===== src/rtl/mem_stage.sv =====
// LC-3b memory stage: data-memory FSM with byte/word lane handling and LDI/STI pointer fetch.
// Define MEM_INDIRECT_EN to run LDI/STI as two back-to-back accesses inside this stage.

package lc3b_types;
  typedef logic [3:0] lc3b_opcode;
  typedef logic [2:0] lc3b_reg;

  localparam lc3b_opcode op_br   = 4'h0;
  localparam lc3b_opcode op_add  = 4'h1;
  localparam lc3b_opcode op_ldb  = 4'h2;
  localparam lc3b_opcode op_stb  = 4'h3;
  localparam lc3b_opcode op_jsr  = 4'h4;
  localparam lc3b_opcode op_and  = 4'h5;
  localparam lc3b_opcode op_ldr  = 4'h6;
  localparam lc3b_opcode op_str  = 4'h7;
  localparam lc3b_opcode op_rti  = 4'h8;
  localparam lc3b_opcode op_not  = 4'h9;
  localparam lc3b_opcode op_ldi  = 4'hA;
  localparam lc3b_opcode op_sti  = 4'hB;
  localparam lc3b_opcode op_jmp  = 4'hC;
  localparam lc3b_opcode op_shf  = 4'hD;
  localparam lc3b_opcode op_lea  = 4'hE;
  localparam lc3b_opcode op_trap = 4'hF;

  typedef struct packed {
    lc3b_opcode opcode;
    logic       mem_read;
    logic       mem_write;
    logic       load_regfile;
    logic       load_cc;
    logic       branch_stall;
  } lc3b_control_word;
endpackage

module mem_stage
  import lc3b_types::*;
(
  input  logic             clk,
  input  logic             reset,
  input  lc3b_control_word cw_in,
  input  logic             valid_in,
  input  logic [15:0]      address_in,
  input  logic [15:0]      result_in,
  input  logic [15:0]      store_data,
  input  lc3b_reg          dr_in,
  output logic [15:0]      dmem_address,
  output logic             dmem_read,
  output logic             dmem_write,
  output logic [1:0]       dmem_wmask,
  output logic [15:0]      dmem_wdata,
  input  logic [15:0]      dmem_rdata,
  input  logic             dmem_resp,
  output logic [15:0]      wb_data,
  output lc3b_reg          wb_dr,
  output logic             wb_load_regfile,
  output logic             wb_load_cc,
  output logic             mem_stall,
  output logic             mem_br_stall
);

`ifdef MEM_INDIRECT_EN
  localparam logic IND_EN = 1'b1;
`else
  localparam logic IND_EN = 1'b0;
`endif

  localparam logic [1:0] S_IDLE    = 2'd0;
  localparam logic [1:0] S_IND_PTR = 2'd1;
  localparam logic [1:0] S_ACCESS  = 2'd2;
  localparam logic [1:0] S_DONE    = 2'd3;

  logic [1:0]  state_q, state_d;
  logic [15:0] ptr_q, ptr_d, ldata_q, ldata_d;
  logic        rd_q, rd_d, wr_q, wr_d, byte_q, byte_d, ind_q, ind_d;
  logic        settle_q;

  logic        is_ind_op_s, is_byte_op_s, split_ind_s, req_s, read_op_s;
  logic [15:0] eff_addr_s;
  logic [7:0]  byte_s;

  function automatic logic [1:0] byte_mask(input logic odd);
    return odd ? 2'b10 : 2'b01;
  endfunction

  // Without in-stage indirection LDI/STI become a plain pointer read handed back to execute.
  assign is_ind_op_s  = (cw_in.opcode == op_ldi) || (cw_in.opcode == op_sti);
  assign is_byte_op_s = (cw_in.opcode == op_ldb) || (cw_in.opcode == op_stb);
  assign split_ind_s  = is_ind_op_s & ~IND_EN;
  assign req_s        = valid_in & (cw_in.mem_read | cw_in.mem_write) & ~settle_q;
  assign read_op_s    = cw_in.mem_read | split_ind_s;
  assign eff_addr_s   = ind_q ? ptr_q : address_in;
  assign byte_s       = eff_addr_s[0] ? dmem_rdata[15:8] : dmem_rdata[7:0];

  // Next-state, pointer and load-data capture.
  always_comb begin
    state_d = state_q;
    ptr_d   = ptr_q;
    ldata_d = ldata_q;
    rd_d    = rd_q;
    wr_d    = wr_q;
    byte_d  = byte_q;
    ind_d   = ind_q;
    case (state_q)
      S_IDLE: begin
        if (req_s) begin
          rd_d    = read_op_s;
          wr_d    = ~read_op_s;
          byte_d  = is_byte_op_s;
          ind_d   = is_ind_op_s & IND_EN;
          state_d = (is_ind_op_s & IND_EN) ? S_IND_PTR : S_ACCESS;
        end else begin
          state_d = S_IDLE;
        end
      end
      S_IND_PTR: begin
        if (dmem_resp) begin
          ptr_d   = dmem_rdata;
          state_d = S_ACCESS;
        end else begin
          state_d = S_IND_PTR;
        end
      end
      S_ACCESS: begin
        if (dmem_resp) begin
          if (rd_q) begin
            ldata_d = byte_q ? {8'h00, byte_s} : dmem_rdata;
          end else begin
            ldata_d = ldata_q;
          end
          state_d = S_DONE;
        end else begin
          state_d = S_ACCESS;
        end
      end
      S_DONE:  state_d = S_IDLE;
      default: state_d = S_IDLE;
    endcase
  end

  // Memory port drive; everything parks at zero outside the access states.
  always_comb begin
    dmem_address = 16'h0000;
    dmem_read    = 1'b0;
    dmem_write   = 1'b0;
    dmem_wmask   = 2'b00;
    dmem_wdata   = 16'h0000;
    case (state_q)
      S_IND_PTR: begin
        dmem_address = {address_in[15:1], 1'b0};
        dmem_read    = 1'b1;
      end
      S_ACCESS: begin
        dmem_address = {eff_addr_s[15:1], 1'b0};
        dmem_read    = rd_q;
        dmem_write   = wr_q & ~rd_q;
        dmem_wmask   = byte_q ? byte_mask(eff_addr_s[0]) : 2'b11;
        dmem_wdata   = byte_q ? {store_data[7:0], store_data[7:0]} : store_data;
      end
      default: begin
        dmem_address = 16'h0000;
      end
    endcase
  end

  assign mem_stall       = (state_q == S_IND_PTR) | (state_q == S_ACCESS) |
                           ((state_q == S_IDLE) & req_s);
  assign wb_data         = read_op_s ? ldata_q : result_in;
  assign wb_dr           = dr_in;
  assign wb_load_regfile = valid_in & cw_in.load_regfile & ~mem_stall & ~settle_q & ~split_ind_s;
  assign wb_load_cc      = valid_in & cw_in.load_cc & ~mem_stall & ~settle_q & ~split_ind_s;
  assign mem_br_stall    = valid_in & cw_in.branch_stall;

  // State registers; settle_q keeps the cycle after reset fully quiet.
  always_ff @(posedge clk) begin
    if (reset) begin
      state_q  <= S_IDLE;
      ptr_q    <= 16'h0000;
      ldata_q  <= 16'h0000;
      rd_q     <= 1'b0;
      wr_q     <= 1'b0;
      byte_q   <= 1'b0;
      ind_q    <= 1'b0;
      settle_q <= 1'b1;
    end else begin
      state_q  <= state_d;
      ptr_q    <= ptr_d;
      ldata_q  <= ldata_d;
      rd_q     <= rd_d;
      wr_q     <= wr_d;
      byte_q   <= byte_d;
      ind_q    <= ind_d;
      settle_q <= 1'b0;
    end
  end

endmodule


===== config.mk =====
export PLATFORM = ihp-sg13g2
export DESIGN_NAME = mem_stage
export DESIGN_NICKNAME = d
export VERILOG_FILES = /design/src/rtl/mem_stage.sv
export SDC_FILE = /design/constraint.sdc
export NUM_CORES = 1
export LEC_CHECK = 0
export ABC_AREA = 1
export BUFFER_PORTS_ARGS = -buffer_cell sg13g2_buf_2
export CAP_MARGIN = 5
export CORE_MARGIN = 20
export CORE_UTILIZATION = 45
export CTS_BUF_LIST = sg13g2_buf_4 sg13g2_buf_8
export DETAILED_ROUTE_END_ITERATION = 6
export PLACE_DENSITY = 0.84
export SLEW_MARGIN = 5
export SYNTH_ARGS = -nofsm -noshare
export SYNTH_HDL_FRONTEND = slang
export SYNTH_SLANG_ARGS = --single-unit

===== constraint.sdc =====
create_clock -name clk -period 0.9 [get_ports clk]
set_input_delay 0.09 -clock clk [delete_from_list [all_inputs] [get_ports clk]]
set_output_delay 0.09 -clock clk [all_outputs]
set_load 0.05 [all_outputs]

==> run metrics, run 1 <==
final worst clock skew 10.9 ps; routed length on Metal4 1450 um; type of the worst min-delay path in2reg; transition time of the tightest slew-check pin 226 ps; final std cells w/o fill 463; first drt pass iteration count 4; weighted congestion reported at the end of routability-driven placement 0.594; peak clock frequency supported by timing 896 MHz; placeable core region 6630 um2; ratio of cells with drive above 1 in the final layout 53.8%; count of placed standard cells including taps 441; number of hold-repair buffers added at the cts stage 0; Netlist Area Pre-Place 3170 um2; synth-to-layout area growth 85.5%; portion of the post-synthesis area used by sequential elements 34.0%; instance area after placement 4690 um2; most frequent cells in the layout 93 x sg13g2_buf_2, 46 x sg13g2_buf_8, 45 x sg13g2_inv_1, 36 x sg13g2_nand2_2, 33 x sg13g2_nand2_1; routed wire length 13200 um; worst-skew pair later-pin latency 200 ps; DIE AREA 15400 um2; largest area contributor in the netlist sg13g2_dfrbpq_1; crit share post-route 124%; Metal2 WL 7120 um; remaining antenna violation count 0; Critical Path AT 1030 ps; Power Dens Cells 494 nW/um2; failing checks setup timing; most common library cell in the layout ignoring fill and taps sg13g2_buf_2; max_cap viols 0; NumNets Final 542; type of destination of the critical path output pin; number of port buffers 130; Ant. Diodes 0; average wire per cell in the routed design 28.6 um; total congestion overflow after global routing 0; leakage 124 nW; post-placement worst setup slack -56.2 ps; vertical extent of the die 124 um; RSZ-0062 raised after global routing yes; cts bufs inserted 5; buffers from clock root to sink, at most 2; overall track demand over capacity in global routing 9.63%; final critical-path required period 1120 ps; via count of the first global-routing pass 2200; most area-consuming cells after synthesis sg13g2_dfrbpq_1 34%, sg13g2_nand2_1 13%, sg13g2_nor2b_1 9.1%; Hold Worst Slack 27.0 ps; synthesized area per cell 11.4 um2; root buf cell sg13g2_buf_4; post-layout instance area 5890 um2; run status finished with violations; worst slew margin relative to its limit 91.0%; maximum resistive drop on vdd 0.00598 V; post-CTS clock slew at the launch and capture registers of the worst setup and hold paths 50 ps; vias per inst 5.52; Setup TNS -7070 ps; num ports 139; Die W 124 um; CP Launch Type register; number of setup violations in the final report 57; pin count of the biggest net entering global routing 9; Tapcell Cnt 0; vias after detailed routing 2554; fraction of synthesized cell area taken by the top area cell type 34.0%; standard-cell row count 21; maximum fanout along the worst path 8; Initial Util 47.9%; Final Total Pwr 2.91 mW; post-layout util 88.8%; max-slew violation total from the final report 0; first-pass GRT wire length 16200 um; Clock Sinks 22; gate count after technology mapping 278; 1st-iter DRT viols 238; Routed Metal3 length 4680 um; number of antenna violations at the first check in global routing 0; pins over their fanout limit 0; setup ws final -216 ps; count of unique library cells instantiated by Yosys 22; Synth Warn # 1; final hold violations 0; # H-tree levels 2; category of the most critical setup path reg2out; TritonCTS clock tree done; Data required, critical path 810 ps; fillcell total 189; DRC violations left 0; total of flip-flops plus latches after synthesis 22; detailed placer's ending HPWL 7920 um
## what timing repair did
action	4_1_cts	5_1_grt
setup endpoints to repair	63	71
gates cloned	0	0
gates resized for setup	106	48
pin swaps	9	9
setup buffers	9	12
## Yosys cell counts (all sizes together)
master,number
inv,44
tiehi,1
nand2,69
and2,1
a21o,1
nand3,1
dfrbpq,22
a21oi,30
buf,17
o21ai,26
and3,1
nor2,29
tielo,1
nor2b,32
nor3,3
## sequential cells by signal (all words and copies together) (netlist names)
name	cells
rd_q	1
ldata_q	16
byte_q	1
state_q	2
wr_q	1
settle_q	1
## layer usage
| metal | vias to the layer above | GRT usage [%] | share of wire, % |
|---|---|---|---|
| Metal1 | 1209 | - | - |
| Metal2 | 1171 | 27.2 | 54 |
| Metal3 | 174 | 12.2 | 35 |
| Metal4 | 0 | 1.18 | 11 |
| Metal5 | - | 0 | 0 |
## worst paths after layout
path	slack (ps)	cells past startpoint	start	end
setup / recovery	-220	6	state_q[1]	dmem_address[11]
hold / removal	30	1	reset	settle_q
setup reg to reg	-190	10	state_q[1]	ldata_q[4]
hold reg to reg	300	2	ldata_q[10]	ldata_q[10]
## area by class of cell
cell class / instances / area (um2) / share of cell area [%]
tie cells: 23 / 167 / 2.84
repair buffers: 173 / 2370 / 40.3
clock buffers: 5 / 72.6 / 1.23
multi-input cells: 193 / 1930 / 32.9
flip-flops and latches: 22 / 1080 / 18.4
inverters: 44 / 243 / 4.13
clock inverters: 3 / 16.3 / 0.277
## critical path, stage by stage (launching register included)
cell,delay (ps)
sg13g2_dfrbpq_2,230
sg13g2_inv_2,40
sg13g2_nor2_2,110
sg13g2_nor2_2,100
sg13g2_buf_4,130
sg13g2_nor2b_2,100
sg13g2_buf_8,120
## report_power, final
part | internal [mW] | switching (mW)
registers | 1.34 | 0.0114
logic | 0.486 | 0.593
clock network | 0.216 | 0.258
## logic make-up (layout without fill, tap and decap cells)
family / after synthesis / after routing / synth area share (%)
DFF: 22 / 22 / 34.0
and+or+nand+nor: 136 / 136 / 35.3
other: 2 / 23 / 0.457
AOI/OAI and AO/OA: 57 / 57 / 17.8
buffers and inverters: 61 / 225 / 12.5
(Power assumes the default switching activity.)
==> run 2, diff against run 1 <==
--- a/config.mk
+++ b/config.mk
@@ -8,6 +8,7 @@
 export ABC_AREA = 1
 export BUFFER_PORTS_ARGS = -buffer_cell sg13g2_buf_2
 export CAP_MARGIN = 5
+export CORE_ASPECT_RATIO = 0.9
 export CORE_MARGIN = 20
 export CORE_UTILIZATION = 45
 export CTS_BUF_LIST = sg13g2_buf_4 sg13g2_buf_8
==> run metrics, run 2 (same netlist as run 1, synthesis figures left out) <==
post-layout util 88.7% (about the same); Ant. Diodes 0 (unchanged); final std cells w/o fill 466 (+0.65%); crit share post-route 127% (+3.1 points); placeable core region 6680 um2 (+0.71%); pins over their fanout limit 0 (unchanged); first-pass GRT wire length 16900 um (+4.4%); ratio of cells with drive above 1 in the final layout 51.1% (-2.7 points); Largest register FFs 16 (unchanged); DRC violations left 0 (unchanged); weighted congestion reported at the end of routability-driven placement 0.617 (+3.9%); CP Launch Type register; vertical extent of the die 120 um (-3.5%); Die W 129 um (+3.7%); cell-by-cell trace of the critical path buf_1 > buf_2 > nand2_2 > buf_2 > nor3_2 > buf_2 > nand2_2 > nor2b_1; run status finished with violations; share of total power consumed by net switching 29.1% (-0.57 points); combinational share of power 38.9% (+1.8 points); number of antenna violations at the first check in global routing 0 (unchanged); standard-cell row count 20 (-4.8%); library cell appearing most often on the critical path sg13g2_buf_2; worst-skew pair later-pin latency 200 ps (about the same); setup ws final -243 ps (-27.5 ps); crit path max-delay cell type sg13g2_dfrbpq_2; Tapcell Cnt 0 (unchanged); Largest stage delay, worst path 210 ps (-20 ps); Initial Util 47.5% (-0.34 points); type of the worst min-delay path in2reg; Power Dens Cells 500 nW/um2 (+1.4%); most common library cell in the layout ignoring fill and taps sg13g2_buf_2; cts bufs inserted 5 (unchanged); post-CTS clock slew at the launch and capture registers of the worst setup and hold paths 50 ps (about the same); post-placement worst setup slack -20.7 ps (+35.5 ps); 1st-iter DRT viols 243 (+2.1%); cell-internal power 2.10 mW (+2.8%); final critical-path required period 1140 ps (+27.5 ps); Critical Path AT 1230 ps (+200 ps); maximum resistive drop on vdd 0.0116 V (+94%); DIE AREA 15400 um2 (about the same); category of the most critical setup path reg2reg; type of destination of the critical path register; transition time of the tightest slew-check pin 237 ps (+10.3 ps); area used by multi-input combinational logic 1890 um2 (-2.1%); buffers from clock root to sink, at most 2 (unchanged); RSZ-0062 raised after global routing yes; vias after detailed routing 2533 (-0.82%); # H-tree levels 2 (unchanged); largest registers ldata_q: 16 flops, state_q: 2 flops; Clock power frac 15.5% (-0.8 points); max_cap viols 0 (unchanged); relative contribution of sequential cells to total power 45.7% (-0.9 points); maximum fanout along the worst path 4 (-4); fillcell total 201 (+6.3%); number of port buffers 130 (unchanged); via count of the first global-routing pass 2313 (+5.1%); number of setup violations in the final report 58 (+1.8%); vias per inst 5.44 (-1.5%); register with the most flip-flops ldata_q; root buf cell sg13g2_buf_4; average wire per cell in the routed design 28.2 um (-1.3%); Clock Sinks 22 (unchanged); peak clock frequency supported by timing 875 MHz (-2.4%); final hold violations 0 (unchanged); num ports 139 (unchanged); Metal2 WL 7210 um (+1.4%); Data required, critical path 980 ps (+170 ps); detailed placer's ending HPWL 8240 um (+4.1%); count of placed standard cells including taps 440 (-0.23%); failing checks setup timing; max-slew violation total from the final report 0 (unchanged); leakage 127 nW (+2.0%); Final Total Pwr 2.96 mW (+2.0%); NumNets Final 545 (+0.55%); routed wire length 13200 um (-0.69%); total congestion overflow after global routing 0 (unchanged); worst slew margin relative to its limit 90.6% (-0.41 points); Routed Metal3 length 4590 um (-1.9%); pin count of the biggest net entering global routing 9 (unchanged); synth-to-layout area growth 86.7%; first drt pass iteration count 5 (+1); overall track demand over capacity in global routing 10.2% (+0.61 points); final worst clock skew 6.07 ps (-4.83 ps); routed length on Metal4 1330 um (-8.7%); net switching power figure 0.863 mW (about the same); TritonCTS clock tree done; remaining antenna violation count 0 (unchanged); most frequent cells in the layout 96 x sg13g2_buf_2, 50 x sg13g2_buf_8, 45 x sg13g2_inv_1, 45 x sg13g2_nand2_1, 26 x sg13g2_o21ai_1; total area of sequential cells 1080 um2 (-0.17%)
[run 2: cell types whose count changed in the layout (fill, tap and decap cells not counted)]
cell,previous run,this run
sg13g2_buf_1,20,22
sg13g2_buf_16,3,4
sg13g2_buf_2,93,96
sg13g2_buf_4,16,9
sg13g2_buf_8,46,50
sg13g2_dfrbpq_1,19,20
sg13g2_dfrbpq_2,3,2
sg13g2_nand2_1,33,45
sg13g2_nand2_2,36,24
sg13g2_nor2b_1,8,7
sg13g2_nor2b_2,24,25
[run 2: power groups by stage]
stage / Combinational, mW / Clock [mW] / Sequential, mW
3_5_place_dp: 0.807 / 0 / 1.37
4_1_cts: 1.04 / 0.449 / 1.35
3_3_place_gp: 0.792 / 0 / 1.37
6_report: 1.15 / 0.458 / 1.35
5_1_grt: 1.20 / 0.507 / 1.35
2_1_floorplan: 0.490 / 0 / 1.37
[run 2: stage by stage]
step,hold slack [ps],setup TNS (ps),cell area (um2)
after global routing,20.8,-14060,5920
after CTS,28.8,-4180,5650
after global placement,180,0,4800
after floorplan,122,-321,3430
after detailed placement,180,-127,4800
final,27.6,-10300,5920
[run 2: critical path: cells and delay by family (launching register included)]
family                 cells  cell delay (ps)
buffers and inverters      4              420
DFF                        1              210
and+or+nand+nor            4              390
[run 2: metal layers]
layer / vias up / global-route usage (%) / part of all wire (%)
Metal4: 7 / 0.982 / 10
Metal5: - / 0 / 0.19
Metal3: 186 / 13.2 / 35
Metal2: 1129 / 28.7 / 55
Metal1: 1211 / - / -
[run 2: path summary, 6_finish.rpt]
check                            startpoint           to  slack [ps]  depth (start not counted)
worst min-delay path                  reset     settle_q          30                          1
worst max-delay path             state_q[1]   ldata_q[2]        -240                          8
worst min register to register  ldata_q[15]  ldata_q[15]         320                          2
worst max register to register   state_q[1]   ldata_q[2]        -240                          8
[run 2: what timing repair did]
item	in CTS	in global routing
resized for setup	106	27
gates cloned	0	0
hold buffers	0	0
setup endpoints to repair	53	73
pin swaps	5	11
setup buffers	19	11
[run 2: area by class of cell]
type,instances,share of cell area [%]
clock buffer,5,1.23
inverter,44,4.10
clock inverter,3,0.276
multi-input combinational,193,32.0
tie,23,2.82
timing repair buffer,176,41.3
sequential,22,18.3
==> run 3, diff against run 2 <==
==> constraint.sdc (replaced) <==
create_clock -name clk -period 0.9 [get_ports clk]
set_input_delay 0.18 -clock clk [delete_from_list [all_inputs] [get_ports clk]]
set_output_delay 0.18 -clock clk [all_outputs]
set_load 0.05 [all_outputs]
==> run metrics, run 3 (same netlist as run 1, synthesis figures left out) <==
run status finished with violations; failing checks setup timing; buffers from clock root to sink, at most 2 (unchanged); Metal4 usage in global routing 1.81% (+0.83 points); Tapcell Cnt 0 (unchanged); Largest register FFs 16 (unchanged); most frequent cells in the layout 84 x sg13g2_buf_2, 52 x sg13g2_buf_8, 44 x sg13g2_inv_1, 39 x sg13g2_nand2_2, 30 x sg13g2_nand2_1; total area of sequential cells 1080 um2 (unchanged); vias per inst 6.30 (+16%); post-CTS clock slew at the launch and capture registers of the worst setup and hold paths 50 ps (about the same); Metal2 WL 7970 um (+10%); maximum resistive drop on vdd 0.00476 V (-59%); number of setup violations in the final report 73 (+26%); worst reg2reg path depth 9 (+1); transition time of the tightest slew-check pin 177 ps (-59.4 ps); maximum fanout along the worst path 6 (+2); routed length on Metal4 2930 um (+120%); RSZ-0062 raised after global routing yes; most common library cell in the layout ignoring fill and taps sg13g2_buf_2; type of the worst min-delay path in2reg; root buf cell sg13g2_buf_4; category of the most critical setup path reg2reg; final std cells w/o fill 477 (+2.4%); weighted congestion reported at the end of routability-driven placement 0.619 (+0.31%); CP Launch Type register; register with the most flip-flops ldata_q; Setup TNS -16340 ps (-6030 ps); worst-skew pair later-pin latency 200 ps (about the same); Ant. Diodes 0 (unchanged); area used by multi-input combinational logic 1960 um2 (+3.5%); vertical extent of the die 120 um (unchanged); standard-cell row count 20 (unchanged); 1st-iter DRT viols 260 (+7.0%); via count of the first global-routing pass 2481 (+7.3%); remaining antenna violation count 0 (unchanged); Routed Metal3 length 5710 um (+24%); TritonCTS clock tree done; Initial Util 47.5% (unchanged); largest registers ldata_q: 16 flops, state_q: 2 flops; max-slew violation total from the final report 0 (unchanged); number of port buffers 130 (unchanged); Die W 129 um (unchanged); first drt pass iteration count 4 (-1); ratio of cells with drive above 1 in the final layout 55.8% (+4.7 points); worst slew margin relative to its limit 92.9% (+2.4 points); synth-to-layout area growth 99.7%; leakage 124 nW (-1.9%); Power Dens Cells 480 nW/um2 (-4.2%); overall track demand over capacity in global routing 11.5% (+1.3 points); Final Total Pwr 3.04 mW (+2.5%); type of destination of the critical path register; GR Util Metal2 32.8% (+4.1 points); num ports 139 (unchanged); hold path cells 2 (+1); crit share post-route 136% (+8.8 points); Critical Path AT 1300 ps (+70 ps); NumNets Final 556 (+2.0%); Global Route Metal3 Usage 14.0% (+0.71 points); routed wire length 16600 um (+26%); vias after detailed routing 3004 (+19%); layer with the highest usage after global routing Metal2; total congestion overflow after global routing 0 (unchanged); post-layout util 94.9% (+6.2 points); max_cap viols 0 (unchanged); placeable core region 6680 um2 (unchanged); count of placed standard cells including taps 455 (+3.4%); DRC violations left 0 (unchanged); detailed placer's ending HPWL 8440 um (+2.4%); number of antenna violations at the first check in global routing 0 (unchanged); first-pass GRT wire length 18900 um (+11%); peak clock frequency supported by timing 818 MHz (-6.5%); final worst clock skew 12.9 ps (+6.87 ps); post-placement worst setup slack -235 ps (-214 ps); minimum setup slack among reg-to-reg paths -320 ps (-80 ps); pins over their fanout limit 0 (unchanged); final critical-path required period 1220 ps (+79.6 ps); Data required, critical path 970 ps (about the same); setup ws final -323 ps (-79.6 ps); final hold violations 0 (unchanged); average wire per cell in the routed design 34.8 um (+23%); DIE AREA 15400 um2 (unchanged); # H-tree levels 2 (unchanged); pin count of the biggest net entering global routing 9 (unchanged); fillcell total 115 (-43%); cts bufs inserted 5 (unchanged); Clock Sinks 22 (unchanged)
==> run 3: cell count changes in the layout (fill, tap and decap cells not counted), sizes merged <==
cell	delta
buf	+11
==> run 3: worst max-delay path, stage by stage, from the launching register on <==
cell and delay [ps]:
sg13g2_dfrbpq_2 220, sg13g2_buf_2 100, sg13g2_buf_1 90, sg13g2_nand2_2 100
sg13g2_buf_1 100, sg13g2_nor3_2 120, sg13g2_buf_8 120, sg13g2_buf_16 80
sg13g2_nand2_2 70, sg13g2_nor2b_1 110
==> run 3: final cells by class <==
cell class                 count  share of cell area (%)
inverter                      44                    3.86
multi-input combinational    193                    30.9
clock buffer                   5                    1.15
timing repair buffer         187                    44.1
tie                           23                    2.63
sequential                    22                    17.1
clock inverter                 3                   0.258
==> run 3: worst paths after layout <==
path,to,startpoint
hold / removal,ldata_q[8],reset
setup reg to reg,ldata_q[6],state_q[1]
setup / recovery,ldata_q[6],state_q[1]
hold reg to reg,ldata_q[8],ldata_q[8]
==> run 3: timing repair <==
item | 4_1_cts | 5_1_grt
hold buffers | 0 | 0
resized for setup | 127 | 52
pin swaps | 13 | 8
endpoints found under the setup margin | 70 | 74
setup buffers | 13 | 8
cloned | 0 | 0
==> run 3: per-layer routing <==
metal	share of wire, %	vias up
Metal5	0.042	-
Metal4	18	4
Metal3	34	328
Metal2	48	1440
Metal1	-	1232
==> run 3: metrics by stage <==
step | hold WS (ps) | instance area [um2]
after global routing | 149 | 6340
after global placement | 299 | 4880
after CTS | 142 | 5980
after detailed placement | 301 | 4880
after floorplan | 212 | 3510
final | 158 | 6340
==> run 3: power breakdown <==
part	total [mW]	internal [mW]	switching, mW
logic	1.21	0.561	0.648
registers	1.35	1.34	0.0134
clock network	0.476	0.216	0.260
total	3.04	2.12	0.922
